$ cat config.mk
export PLATFORM = ihp-sg13g2
export DESIGN_NAME = irrigation_scheduler_fsm_flat
export DESIGN_NICKNAME = d
export VERILOG_FILES = /design/src/rtl/irrigation_scheduler_fsm_if.sv /design/src/rtl/irrigation_scheduler_fsm.sv /design/src/flat_wrapper.sv
export SDC_FILE = /design/constraint.sdc
export NUM_CORES = 1
export LEC_CHECK = 0
export ABC_AREA = 0
export BUFFER_PORTS_ARGS = -buffer_cell sg13g2_buf_1
export CORE_UTILIZATION = 25
export CTS_CLUSTER_DIAMETER = 30
export DETAILED_ROUTE_END_ITERATION = 7
export GPL_ROUTABILITY_DRIVEN = 0
export PLACE_DENSITY = 0.51
export SETUP_SLACK_MARGIN = 0.02
export SLEW_MARGIN = 30
export SYNTH_ARGS = -nofsm -noshare
export SYNTH_HDL_FRONTEND = slang
export SYNTH_HIERARCHICAL = 1
export SYNTH_SLANG_ARGS = --single-unit
$ cat constraint.sdc
create_clock -name clock -period 1.4 [get_ports clock]
set_clock_uncertainty 0.1 [all_clocks]
set_input_delay 0.28 -clock clock [delete_from_list [all_inputs] [get_ports clock]]
set_output_delay 0.28 -clock clock [all_outputs]
set_load 0.1 [all_outputs]
$ cat src/rtl/irrigation_scheduler_fsm_if.sv
// Bundles the zone/tank inputs and the valve/pump outputs of the irrigation scheduler.
interface irrigation_scheduler_fsm_if #(
  parameter int ZONES   = 4,
  parameter int LEVEL_W = 8
);
  localparam int ZW = (ZONES > 1) ? $clog2(ZONES) : 1;

  logic               tick;
  logic [LEVEL_W-1:0] tank_level;
  logic [ZONES-1:0]   dripper;
  logic [ZONES-1:0]   sprinkler;
  logic               watering;
  logic               filling;
  logic               fault;
  logic [1:0]         state;
  logic [ZW-1:0]      active_zone;
  logic [ZONES-1:0]   zone_valve;
  logic               mode;
  logic [ZONES-1:0]   zone_error;

  modport master (
    output tick, tank_level, dripper, sprinkler,
    input  watering, filling, fault, state, active_zone, zone_valve, mode, zone_error
  );

  modport slave (
    input  tick, tank_level, dripper, sprinkler,
    output watering, filling, fault, state, active_zone, zone_valve, mode, zone_error
  );
endinterface

$ cat src/rtl/irrigation_scheduler_fsm.sv
// Multi-zone irrigation scheduler: round-robin zone grants with a watering time limit,
// hysteretic tank refill, and a sticky fault on refill timeout.
module irrigation_zone_lane (
  input  logic clock,
  input  logic reset,
  input  logic drip_i,
  input  logic spr_i,
  output logic req_o,
  output logic err_o
);
  logic err_q;

  // A zone asking for both modes at once is treated as broken, not as a request.
  assign req_o = drip_i ^ spr_i;
  assign err_o = err_q;

  always_ff @(posedge clock or negedge reset) begin
    if (!reset) err_q <= 1'b0;
    else        err_q <= drip_i & spr_i;
  end
endmodule

module irrigation_scheduler_fsm #(
  parameter int ZONES       = 4,
  parameter int LEVEL_W     = 8,
  parameter int LOW_LEVEL   = 64,
  parameter int HIGH_LEVEL  = 224,
  parameter int WATER_TICKS = 100,
  parameter int FILL_TICKS  = 1000,
  parameter int TIMER_W     = 16
) (
  input logic                    clock,
  input logic                    reset,
  irrigation_scheduler_fsm_if.slave bus
);
  localparam int ZW = (ZONES > 1) ? $clog2(ZONES) : 1;

  typedef enum logic [1:0] {
    IDLE     = 2'b00,
    WATERING = 2'b01,
    FILLING  = 2'b10,
    FAULT    = 2'b11
  } state_e;

  state_e             state_q, state_d;
  logic [ZW-1:0]      zone_q, zone_d;
  logic [ZW-1:0]      ptr_q, ptr_d;
  logic               mode_q, mode_d;
  logic [TIMER_W-1:0] timer_q, timer_d;
  logic [ZONES-1:0]   valve_q, valve_d;

  logic [ZONES-1:0]   req, err;
  logic [ZW-1:0]      grant, zone_nxt;
  logic [TIMER_W-1:0] timer_inc;
  logic               fill_need, full, req_lost;

  for (genvar i = 0; i < ZONES; i++) begin : g_lane
    irrigation_zone_lane u_lane (
      .clock  (clock),
      .reset  (reset),
      .drip_i (bus.dripper[i]),
      .spr_i  (bus.sprinkler[i]),
      .req_o  (req[i]),
      .err_o  (err[i])
    );
  end

  assign fill_need = bus.tank_level <  LEVEL_W'(LOW_LEVEL);
  assign full      = bus.tank_level >= LEVEL_W'(HIGH_LEVEL);
  assign timer_inc = (timer_q == '1) ? timer_q : timer_q + TIMER_W'(1);
  assign zone_nxt  = (zone_q == ZW'(ZONES - 1)) ? '0 : zone_q + ZW'(1);
  // Grant ends if the zone stopped asking or flipped between dripper and sprinkler.
  assign req_lost  = !req[zone_q] || (bus.sprinkler[zone_q] != mode_q);

  // First requesting zone at or after the pointer, wrapping around.
  always_comb begin
    logic found;
    found = 1'b0;
    grant = ptr_q;
    for (int k = 0; k < ZONES; k++) begin
      if (!found && req[(int'(ptr_q) + k) % ZONES]) begin
        found = 1'b1;
        grant = ZW'((int'(ptr_q) + k) % ZONES);
      end
    end
  end

  always_comb begin
    state_d = state_q;
    zone_d  = zone_q;
    ptr_d   = ptr_q;
    mode_d  = mode_q;
    timer_d = timer_q;
    valve_d = '0;
    case (state_q)
      IDLE: begin
        if (fill_need) begin
          state_d = FILLING;
          timer_d = '0;
        end else if (|req) begin
          state_d = WATERING;
          zone_d  = grant;
          mode_d  = bus.sprinkler[grant];
          timer_d = '0;
          valve_d = ZONES'(1) << grant;
        end
      end
      WATERING: begin
        if (bus.tick) timer_d = timer_inc;
        valve_d = ZONES'(1) << zone_q;
        // Pointer is left alone on a refill abort so the same zone goes first afterwards.
        if (fill_need) begin
          state_d = FILLING;
          timer_d = '0;
          valve_d = '0;
        end else if (req_lost || (bus.tick && timer_q == TIMER_W'(WATER_TICKS - 1))) begin
          state_d = IDLE;
          ptr_d   = zone_nxt;
          valve_d = '0;
        end
      end
      FILLING: begin
        if (bus.tick) timer_d = timer_inc;
        if (full)
          state_d = IDLE;
        else if (bus.tick && timer_q == TIMER_W'(FILL_TICKS - 1))
          state_d = FAULT;
      end
      FAULT: state_d = FAULT;
      default: state_d = IDLE;
    endcase
  end

  always_ff @(posedge clock or negedge reset) begin
    if (!reset) begin
      state_q <= IDLE;
      zone_q  <= '0;
      ptr_q   <= '0;
      mode_q  <= 1'b0;
      timer_q <= '0;
      valve_q <= '0;
    end else begin
      state_q <= state_d;
      zone_q  <= zone_d;
      ptr_q   <= ptr_d;
      mode_q  <= mode_d;
      timer_q <= timer_d;
      valve_q <= valve_d;
    end
  end

  assign bus.state       = state_q;
  assign bus.watering    = (state_q == WATERING);
  assign bus.filling     = (state_q == FILLING);
  assign bus.fault       = (state_q == FAULT);
  assign bus.active_zone = zone_q;
  assign bus.mode        = mode_q;
  assign bus.zone_valve  = valve_q;
  assign bus.zone_error  = err;
endmodule

$ cat src/flat_wrapper.sv
// flat-port wrapper written by rule: the top's interface ports become plain ports
module irrigation_scheduler_fsm_flat 
#(
  parameter int ZONES       = 4,
  parameter int LEVEL_W     = 8,
  parameter int LOW_LEVEL   = 64,
  parameter int HIGH_LEVEL  = 224,
  parameter int WATER_TICKS = 100,
  parameter int FILL_TICKS  = 1000,
  parameter int TIMER_W     = 16
)
  (clock, reset, bus_tick, bus_tank_level, bus_dripper, bus_sprinkler, bus_watering, bus_filling, bus_fault, bus_state, bus_active_zone, bus_zone_valve, bus_mode, bus_zone_error);
  irrigation_scheduler_fsm_if #(.ZONES(ZONES), .LEVEL_W(LEVEL_W)) bus_i ();
  input logic clock;
  input logic reset;
  input wire logic [$bits(bus_i.tick)-1:0] bus_tick;
  input wire logic [$bits(bus_i.tank_level)-1:0] bus_tank_level;
  input wire logic [$bits(bus_i.dripper)-1:0] bus_dripper;
  input wire logic [$bits(bus_i.sprinkler)-1:0] bus_sprinkler;
  output wire logic [$bits(bus_i.watering)-1:0] bus_watering;
  output wire logic [$bits(bus_i.filling)-1:0] bus_filling;
  output wire logic [$bits(bus_i.fault)-1:0] bus_fault;
  output wire logic [$bits(bus_i.state)-1:0] bus_state;
  output wire logic [$bits(bus_i.active_zone)-1:0] bus_active_zone;
  output wire logic [$bits(bus_i.zone_valve)-1:0] bus_zone_valve;
  output wire logic [$bits(bus_i.mode)-1:0] bus_mode;
  output wire logic [$bits(bus_i.zone_error)-1:0] bus_zone_error;
  assign bus_i.tick = bus_tick;
  assign bus_i.tank_level = bus_tank_level;
  assign bus_i.dripper = bus_dripper;
  assign bus_i.sprinkler = bus_sprinkler;
  assign bus_watering = bus_i.watering;
  assign bus_filling = bus_i.filling;
  assign bus_fault = bus_i.fault;
  assign bus_state = bus_i.state;
  assign bus_active_zone = bus_i.active_zone;
  assign bus_zone_valve = bus_i.zone_valve;
  assign bus_mode = bus_i.mode;
  assign bus_zone_error = bus_i.zone_error;
  irrigation_scheduler_fsm #(.ZONES(ZONES), .LEVEL_W(LEVEL_W), .LOW_LEVEL(LOW_LEVEL), .HIGH_LEVEL(HIGH_LEVEL), .WATER_TICKS(WATER_TICKS), .FILL_TICKS(FILL_TICKS), .TIMER_W(TIMER_W)) u_core (.clock(clock), .reset(reset), .bus(bus_i));
endmodule
==> flow_results.org, run 1 <==
** Synthesis
- The post-synthesis compound-gate area fraction is 0.182.
- The cell area that synthesis handed to floorplanning was 3290 um2.
- For this run, the leading register cell type out of synthesis is sg13g2_dfrbpq_1.
- After synthesis, the share of cell area in mux cells is 0.0458.
- Counting instances in the post-synthesis netlist gives the leading cell types as sg13g2_o21ai_1 (34), sg13g2_dfrbpq_1 (31), sg13g2_inv_1 (22), sg13g2_nor2_1 (22), sg13g2_a21oi_1 (18).
- In this run, synthesis produced a sequential element count of 31.
- Synth top area cells :: sg13g2_dfrbpq_1 (46%), sg13g2_o21ai_1 (9.4%), sg13g2_a21oi_1 (5.0%)
- Summed over all instances, the cell type with the most area after synthesis is sg13g2_dfrbpq_1.
- Share of the synthesized netlist area taken by xor and xnor gates :: 0.0221
- After technology mapping, the gate count stands at roughly 220.
- Syn Area/Cell :: 15.1 um2
- Simple-Gate Fraction of Synth Area :: 0.232
- Library cells used by synthesis :: 30
- Of the post-synthesis cell area, the dominant cell type holds 0.462.
- By area, the combinational part of the netlist is dominated by simple AND/OR/NAND/NOR gates.
- During synthesis, Yosys emitted a total of 8 warnings.
- Cell with the most instances after synthesis :: sg13g2_o21ai_1
- Part of the Yosys area used for sequential elements :: 0.462
- The number of nets handed over by synthesis was about 240.

** Route
- DRC violations left :: 0
- Using the TritonRoute via totals, the vias-per-cell ratio works out to between 5 and 6.
- WL/cell :: about 22 um
- The first detailed-routing pass ran for 4 iterations.
- Routed via count :: 1791
- The detailed router finished its first iteration with 95 violations.
- For this block, the routed nets add up to between 6 and 7 mm of wire.
- Antenna Violating Nets Remaining :: 0

** STA
- Worst Tran Pin Value :: 424 ps
- The hold violation count in the final report was 0.
- Setup violations remaining at the end of the flow were counted as 0.
- Fin crit share :: 0.931
- Final-layout worst hold slack :: 128 ps
- Max Clock Freq :: around 770 MHz
- Final number of max-transition violations :: 0
- Max-fanout violation count :: 0
- Headroom to the max-slew limit came out at 0.831.
- Setup repair after global routing left no endpoint under its margin.
- Minimum clock period after layout :: 1300 ps

** Clocking
- CTS HTree Levels :: 3
- Clock latency on the worst-skew pair :: 230 ps
- For this design, the sink count on the clock tree is 31.
- The number of clock buffers added by TritonCTS is 9.
- Clock tree root driver cell :: sg13g2_buf_4
- Max clock buf depth :: 2
- Clock-pin slew was measured on the worst setup and hold paths at approximately 40 ps.
- TritonCTS clock tree :: built

** Min path
- The worst hold path belongs to the class input port to register.

** Power
- Net switching power figure :: 0.00120 W
- Dividing total power by cell area gives a power density of 793 nW/um2.
- Static Leakage :: between 500 and 600 nW
- Flop pwr share :: 0.452
- Total power consumption of the routed design :: 0.00333 W
- Of the total power, combinational logic draws 0.393.
- The share of total power dissipated in the clock network is 0.155.
- Of the total power, the share spent switching nets is 0.361.
- Worst-case vdd ir drop :: approximately 5000 uV
- The internal portion of the total power is 0.00212 W.

** Floorplanning
- Tapcells inserted :: 0
- The floorplan step defined a die boundary enclosing approximately 22000 um2.
- After floorplanning, the core was divided into 29 placement rows.
- I/O pin cnt :: 35
- Die X :: between 100 and 150 um
- The total area inside the core boundary comes to about 13000 um2.
- Initial core utilization :: 0.262
- Die H :: between 100 and 150 um

** Job
- Max-cap violations in this run came to 0.

** GRT
- Total grt overflow :: 0
- Total GRT Usage :: 0.0438
- Pin count of the biggest net entering global routing :: 9
- The first global-routing pass estimated between 10 and 15 mm of wire.
- The number of antenna violations at the first check in global routing is 0.
- Via count of the first global-routing pass :: 1882

** Critical path
- Nature of the critical path startpoint :: register
- The setup path with the least slack is of type register to register.
- Critical-path maximum fanout :: 6
- Arrival @ worst endpoint :: about 1300 ps
- The worst setup path is captured at a register.
- Worst path required time :: ~1400 ps

** Layout
- Share of cells above drive strength 1 :: 0.137
- After the last flow step, the layout net total stands at about 330.
- The repair_antennas step left the layout with diodes totalling 0.
- At the end of the flow the core is filled with cells to 0.335.
- Area growth syn-to-layout :: 27.7%
- The filler cells instantiated in the layout total between 800 and 900.

** Placed design
- After legalization and detailed placement, the total HPWL measured about 5.3 mm.
- Buffers placed on the I/O ports in this run total 29.

** Run status
- The flow ran to the end, and the final reports show no timing, DRC or antenna violations.
cell type report:
cell class	count	area, um2	share of cell area
inverters	22	132	0.0316
flip-flops and latches	31	1530	0.364
repair buffers	87	722	0.172
clock buffers	15	174	0.0415
clock inverters	1	5.44	0.00130
multi-input cells	158	1640	0.390
flip-flops by register name, indices dropped and copies added, names as in the netlist:
name                        count
u_core/g_lane.u_lane/err_o      4
u_core/timer_q                 16
u_core/ptr_q                    2
u_core/bus.zone_valve           4
u_core/bus.mode                 1
u_core/bus.state                2
u_core/bus.active_zone          2
metrics by stage:
step	TNS, ps	std cells	setup slack, ps	area (um2)
floorplan	-37.9	217	-22.6	3350
global placement	-1400	298	-107	3990
detailed placement	-1660	298	-127	3990
CTS	0	314	75.3	4170
global route	0	314	14.0	4200
finish	0	314	97.2	4200
path summary, 6_finish.rpt:
| path | depth (start not counted) | to | start | slack (ps) |
|---|---|---|---|---|
| setup / recovery | 7 | u_core/timer_q[9]$_DFFE_PN0P_ | u_core/timer_q[0]$_DFFE_PN0P_ | 100 |
| hold / removal | 2 | u_core/bus.state[1]$_DFFE_PN0P_ | bus_tank_level[7] | 130 |
| setup reg to reg | 7 | u_core/timer_q[9]$_DFFE_PN0P_ | u_core/timer_q[0]$_DFFE_PN0P_ | 100 |
| hold reg to reg | 2 | u_core/timer_q[15]$_DFFE_PN0P_ | u_core/timer_q[15]$_DFFE_PN0P_ | 220 |
| max in group asynchronous | 2 | u_core/bus.zone_valve[0]$_DFF_PN0_ | reset | 610 |
| min in group asynchronous | 1 | u_core/timer_q[12]$_DFFE_PN0P_ | reset | 310 |
cell families (layout without fill, tap and decap cells):
| group | count (synthesis) | after routing |
|---|---|---|
| simple gates | 86 | 86 |
| flops | 31 | 31 |
| buf+inv | 28 | 125 |
| xor+xnor | 5 | 5 |
| compound gates | 62 | 62 |
| mux | 5 | 5 |
metal layers:
layer / up-vias / wire length, um / GRT usage
Metal5: - / 0 / 0
Metal4: 0 / 83 / 0
Metal3: 19 / 2990 / 0.0700
Metal2: 795 / 3690 / 0.109
Metal1: 977 / - / -
timing repair:
item,in CTS,in global routing
hold buffers,0,0
resized for setup,0,3
setup endpoints to repair,0,6
setup buffers,0,0
placed cells by master, fill, tap and decap left out:
master	instances
sg13g2_inv_2	1
sg13g2_a22oi_1	4
sg13g2_nor2b_1	2
sg13g2_nor4_2	4
sg13g2_nand2_1	15
sg13g2_mux2_1	2
sg13g2_nor2_2	3
sg13g2_dfrbpq_2	4
sg13g2_inv_4	2
sg13g2_or2_1	4
sg13g2_dfrbpq_1	27
sg13g2_and4_1	1
sg13g2_and2_2	1
sg13g2_buf_1	78
sg13g2_a221oi_1	3
sg13g2_a21oi_1	17
sg13g2_a21oi_2	2
sg13g2_xnor2_1	1
sg13g2_o21ai_1	34
sg13g2_and2_1	5
sg13g2_nand3_1	10
sg13g2_and3_1	2
sg13g2_mux4_1	3
sg13g2_or2_2	1
sg13g2_nor3_1	5
sg13g2_buf_2	10
sg13g2_buf_8	4
sg13g2_nand4_1	5
sg13g2_inv_1	20
sg13g2_nor2_1	19
sg13g2_xor2_1	4
sg13g2_nor2b_2	1
sg13g2_nand2b_1	5
sg13g2_a21o_1	2
sg13g2_buf_4	10
sg13g2_nor4_1	3
power by group through the flow:
stage                     sequential (W)  clock, W  combinational (W)
final                            0.00150  0.000515            0.00131
after floorplan                  0.00181         0           0.000668
after global routing             0.00152  0.000569            0.00143
after global placement           0.00152         0            0.00131
after detailed placement         0.00152         0            0.00131
after CTS                        0.00151  0.000530            0.00132
worst max-delay path, cell delays in order, from the launching register on:
cell and delay (ps):
sg13g2_dfrbpq_1 230, sg13g2_nand4_1 200, sg13g2_buf_1 180, sg13g2_nor2_2 100, sg13g2_nand4_1 170, sg13g2_nor2_1 90
sg13g2_o21ai_1 70, sg13g2_o21ai_1 40
No activity file was read; power rests on OpenSTA's default activity.
==> inputs of run 2 (changes only) <==
--- a/config.mk
+++ b/config.mk
@@ -7,6 +7,7 @@
 export LEC_CHECK = 0
 export ABC_AREA = 0
 export BUFFER_PORTS_ARGS = -buffer_cell sg13g2_buf_1
+export CORE_ASPECT_RATIO = 1.75
 export CORE_UTILIZATION = 25
 export CTS_CLUSTER_DIAMETER = 30
 export DETAILED_ROUTE_END_ITERATION = 7
==> run 2 against run 1 <==
Effect of this change:
- critical path depth grew 2
- sequential cell count is the same
- non-clock buffer count grew 11
- total power grew 14%
- fmax shrank 3.3%
- sequential power about the same
- via count is 9.6% higher
- first-iteration DRC count up 67%
- sequential share of layout area decreased by 3.1 points
- clock-buffer cell count shrank 1
- utilization increased by 2.6 points
- register-to-register slack worse by 20 ps
- largest power group unchanged
- highest routed layer unchanged
==> flow_results.org, run 2 (same netlist as run 1, synthesis figures left out) <==
** Layout
- Utilization of the core after routing :: 0.361
- The multi-input combinational cells in the finished layout cover a total of between 1500 and 2000 um2.
- In the layout the commonest cells are sg13g2_buf_1 (68), sg13g2_o21ai_1 (34), sg13g2_buf_2 (24).
- Layout fillers :: 860
- At the end of the flow, the number of nets in the layout was about 340.
- Share of cells above drive strength 1 :: 0.238
- Area growth syn-to-layout :: 40.1%
- Number of antenna repair diodes :: 0
- The library cell used most frequently in the layout, excluding fill and tap cells, is sg13g2_buf_1.
- Register with the highest flop count :: u_core/timer_q
- Max FFs per register :: 16
- Combined flip-flop and latch cell area :: roughly 1500 um2

** GRT
- Via count of the first global-routing pass :: about 1800
- The first global-routing pass estimated between 10 and 15 mm of wire.
- Initial antenna violation count :: 0
- Total GRT Usage :: 0.0506
- Pin count of the biggest net entering global routing :: 9
- Global routing finished with a remaining overflow of 0.

** STA
- Max Clock Freq :: between 700 and 800 MHz
- The number of pins with negative max-slew slack in the final report came to 0.
- Subtracting the final worst setup slack from the clock period gives 1350 ps.
- Of the available clock period, the critical path in the final layout requires 0.962.
- Setup violators final :: 0
- Max-fanout violation count :: 0
- Max-slew headroom at the worst pin :: 0.820
- For the pin with the worst max-slew slack, the measured transition is roughly 450 ps.
- RSZ-0062 raised after global routing :: yes
- The hold violation count in the final report was 0.
- In the post-route analysis, the smallest setup slack over all paths is around 53 ps.

** Critical path
- At the worst endpoint, the required time is roughly 1300 ps.
- Arrival @ worst endpoint :: around 1300 ps
- Setup slack, reg-to-reg :: about 80 ps
- The startpoint identified for the worst register-to-register timing path is u_core/timer_q[10]$_DFFE_PN0P_.
- The critical path starts at bus_dripper[1].
- In this design, the stage delay of the slowest critical-path cell is about 200 ps.
- Nature of the critical path startpoint :: input port
- Library cell contributing the largest single delay on the critical path :: sg13g2_nor4_2
- In this run the worst path has a maximum fanout of 5.
- Worst Setup Path Type :: input port to register
- Counting stages on the worst path, the most repeated cell is sg13g2_buf_8.
- The worst setup path is captured at a register.
- CP Cell Sequence :: buf_16 > xor2_1 > buf_1 > nor4_2 > buf_8 > a21o_2 > buf_8 > a21oi_2 > o21ai_1

** Clocking
- Clock tree root driver cell :: sg13g2_buf_8
- In this run the deepest clock path goes through 2 buffers.
- In this run, CTS created clock tree buffers numbering 9.
- Clock transition at the register clock pins on the worst setup and hold paths after CTS :: about 30 ps
- Clock latency on the worst-skew pair, taken at its later pin, is 170 ps.
- CTS built an H-tree with a depth of 3.
- For this design, the sink count on the clock tree is 31.
- TritonCTS clock tree :: built

** Route
- The routed design has between 8 and 9 mm of wire.
- After detailed routing, the number of remaining DRC violations is 0.
- Dividing the detail-routed wire length by the instance count gives ~25 um.
- Initial DRC Count :: approximately 160
- In the routed layout, each cell is associated on average with a via count of 6.06.
- Antenna Violating Nets Remaining :: 0
- Routed via count :: 1963
- The first detailed-routing pass took 4 iterations.

** Floorplanning
- Die X :: around 120 um
- Area of the die :: between 20000 and 25000 um2
- The floorplan step set the die height to 187 um.
- For this floorplan the total number of well-tap instances is 0.
- The floorplan has 39 rows.
- For this configuration, the core starts out at a cell density of 0.258.
- Placeable Area :: between 10000 and 15000 um2
- I/O pin cnt :: 35

** Job
- Across the run, the number of max-cap violations was 0.

** Placed design
- OpenSTA, run right after detailed placement, puts the worst setup slack at -302 ps.
- Count of buffers inserted at the top-level ports :: 29
- After legalization and detailed placement, the total HPWL measured about 6.3 mm.

** Min path
- Classification of the worst-slack hold path :: input port to register
- Source of the worst hold timing path :: bus_tank_level[7]

** Power
- Power comes to 0.00379 W.
- Worst-case vdd ir drop :: 6090 uV
- Ratio of total power to cell area :: roughly 820 nW/um2
- In this run the static leakage power is around 530 nW.

** Run status
- The run finished with clean final reports.
==> run 2: metrics by stage <==
stage               hold slack, ps  setup TNS [ps]  std cells  cell area [um2]
floorplan                      174           -37.9        217             3350
global placement               203           -5400        300             4010
detailed placement             204           -5130        300             4010
CTS                            178               0        317             4310
global route                   175           -24.7        324             4600
finish                         182               0        324             4600
==> run 2: report_power, final <==
group          internal, W  switching, W
Sequential         0.00141      0.000109
Clock             0.000513      0.000283
Combinational     0.000543      0.000929
Total              0.00247       0.00132
==> run 2: cell type report <==
class                           count  area share
Multi-Input combinational cell    158       0.366
Sequential cell                    31       0.333
Timing Repair Buffer               98       0.217
Clock buffer                       14      0.0540
Inverter                           22      0.0288
Clock inverter                      1     0.00118
==> run 2: metal layers <==
metal	share of wire	wire length, um	track usage
Metal2	0.64	5230	0.153
Metal3	0.31	2570	0.0582
Metal4	0.048	390	0.00183
Metal5	0	0	0
==> run 2: critical path: cells and delay by family <==
family / cells / cell delay (ps)
buffers and inverters: 4 / 400
AOI/OAI and AO/OA: 3 / 290
xor gates and xnor gates: 1 / 130
and+or+nand+nor: 1 / 200
==> run 2: worst paths after layout <==
| kind | endpoint | cells after the start |
|---|---|---|
| max | u_core/timer_q[5]$_DFFE_PN0P_ | 9 |
| min | u_core/bus.state[1]$_DFFE_PN0P_ | 2 |
| max reg2reg | u_core/ptr_q[0]$_DFFE_PN0P_ | 5 |
| min reg2reg | u_core/timer_q[1]$_DFFE_PN0P_ | 2 |
| max in group asynchronous | u_core/ptr_q[1]$_DFFE_PN0P_ | 3 |
| min in group asynchronous | u_core/timer_q[13]$_DFFE_PN0P_ | 1 |
==> run 2: timing repair <==
action	in CTS	in global routing
endpoints found under the setup margin	20	23
hold buffers	0	0
pin swaps	5	19
gates resized for setup	7	34
setup buffers	2	7
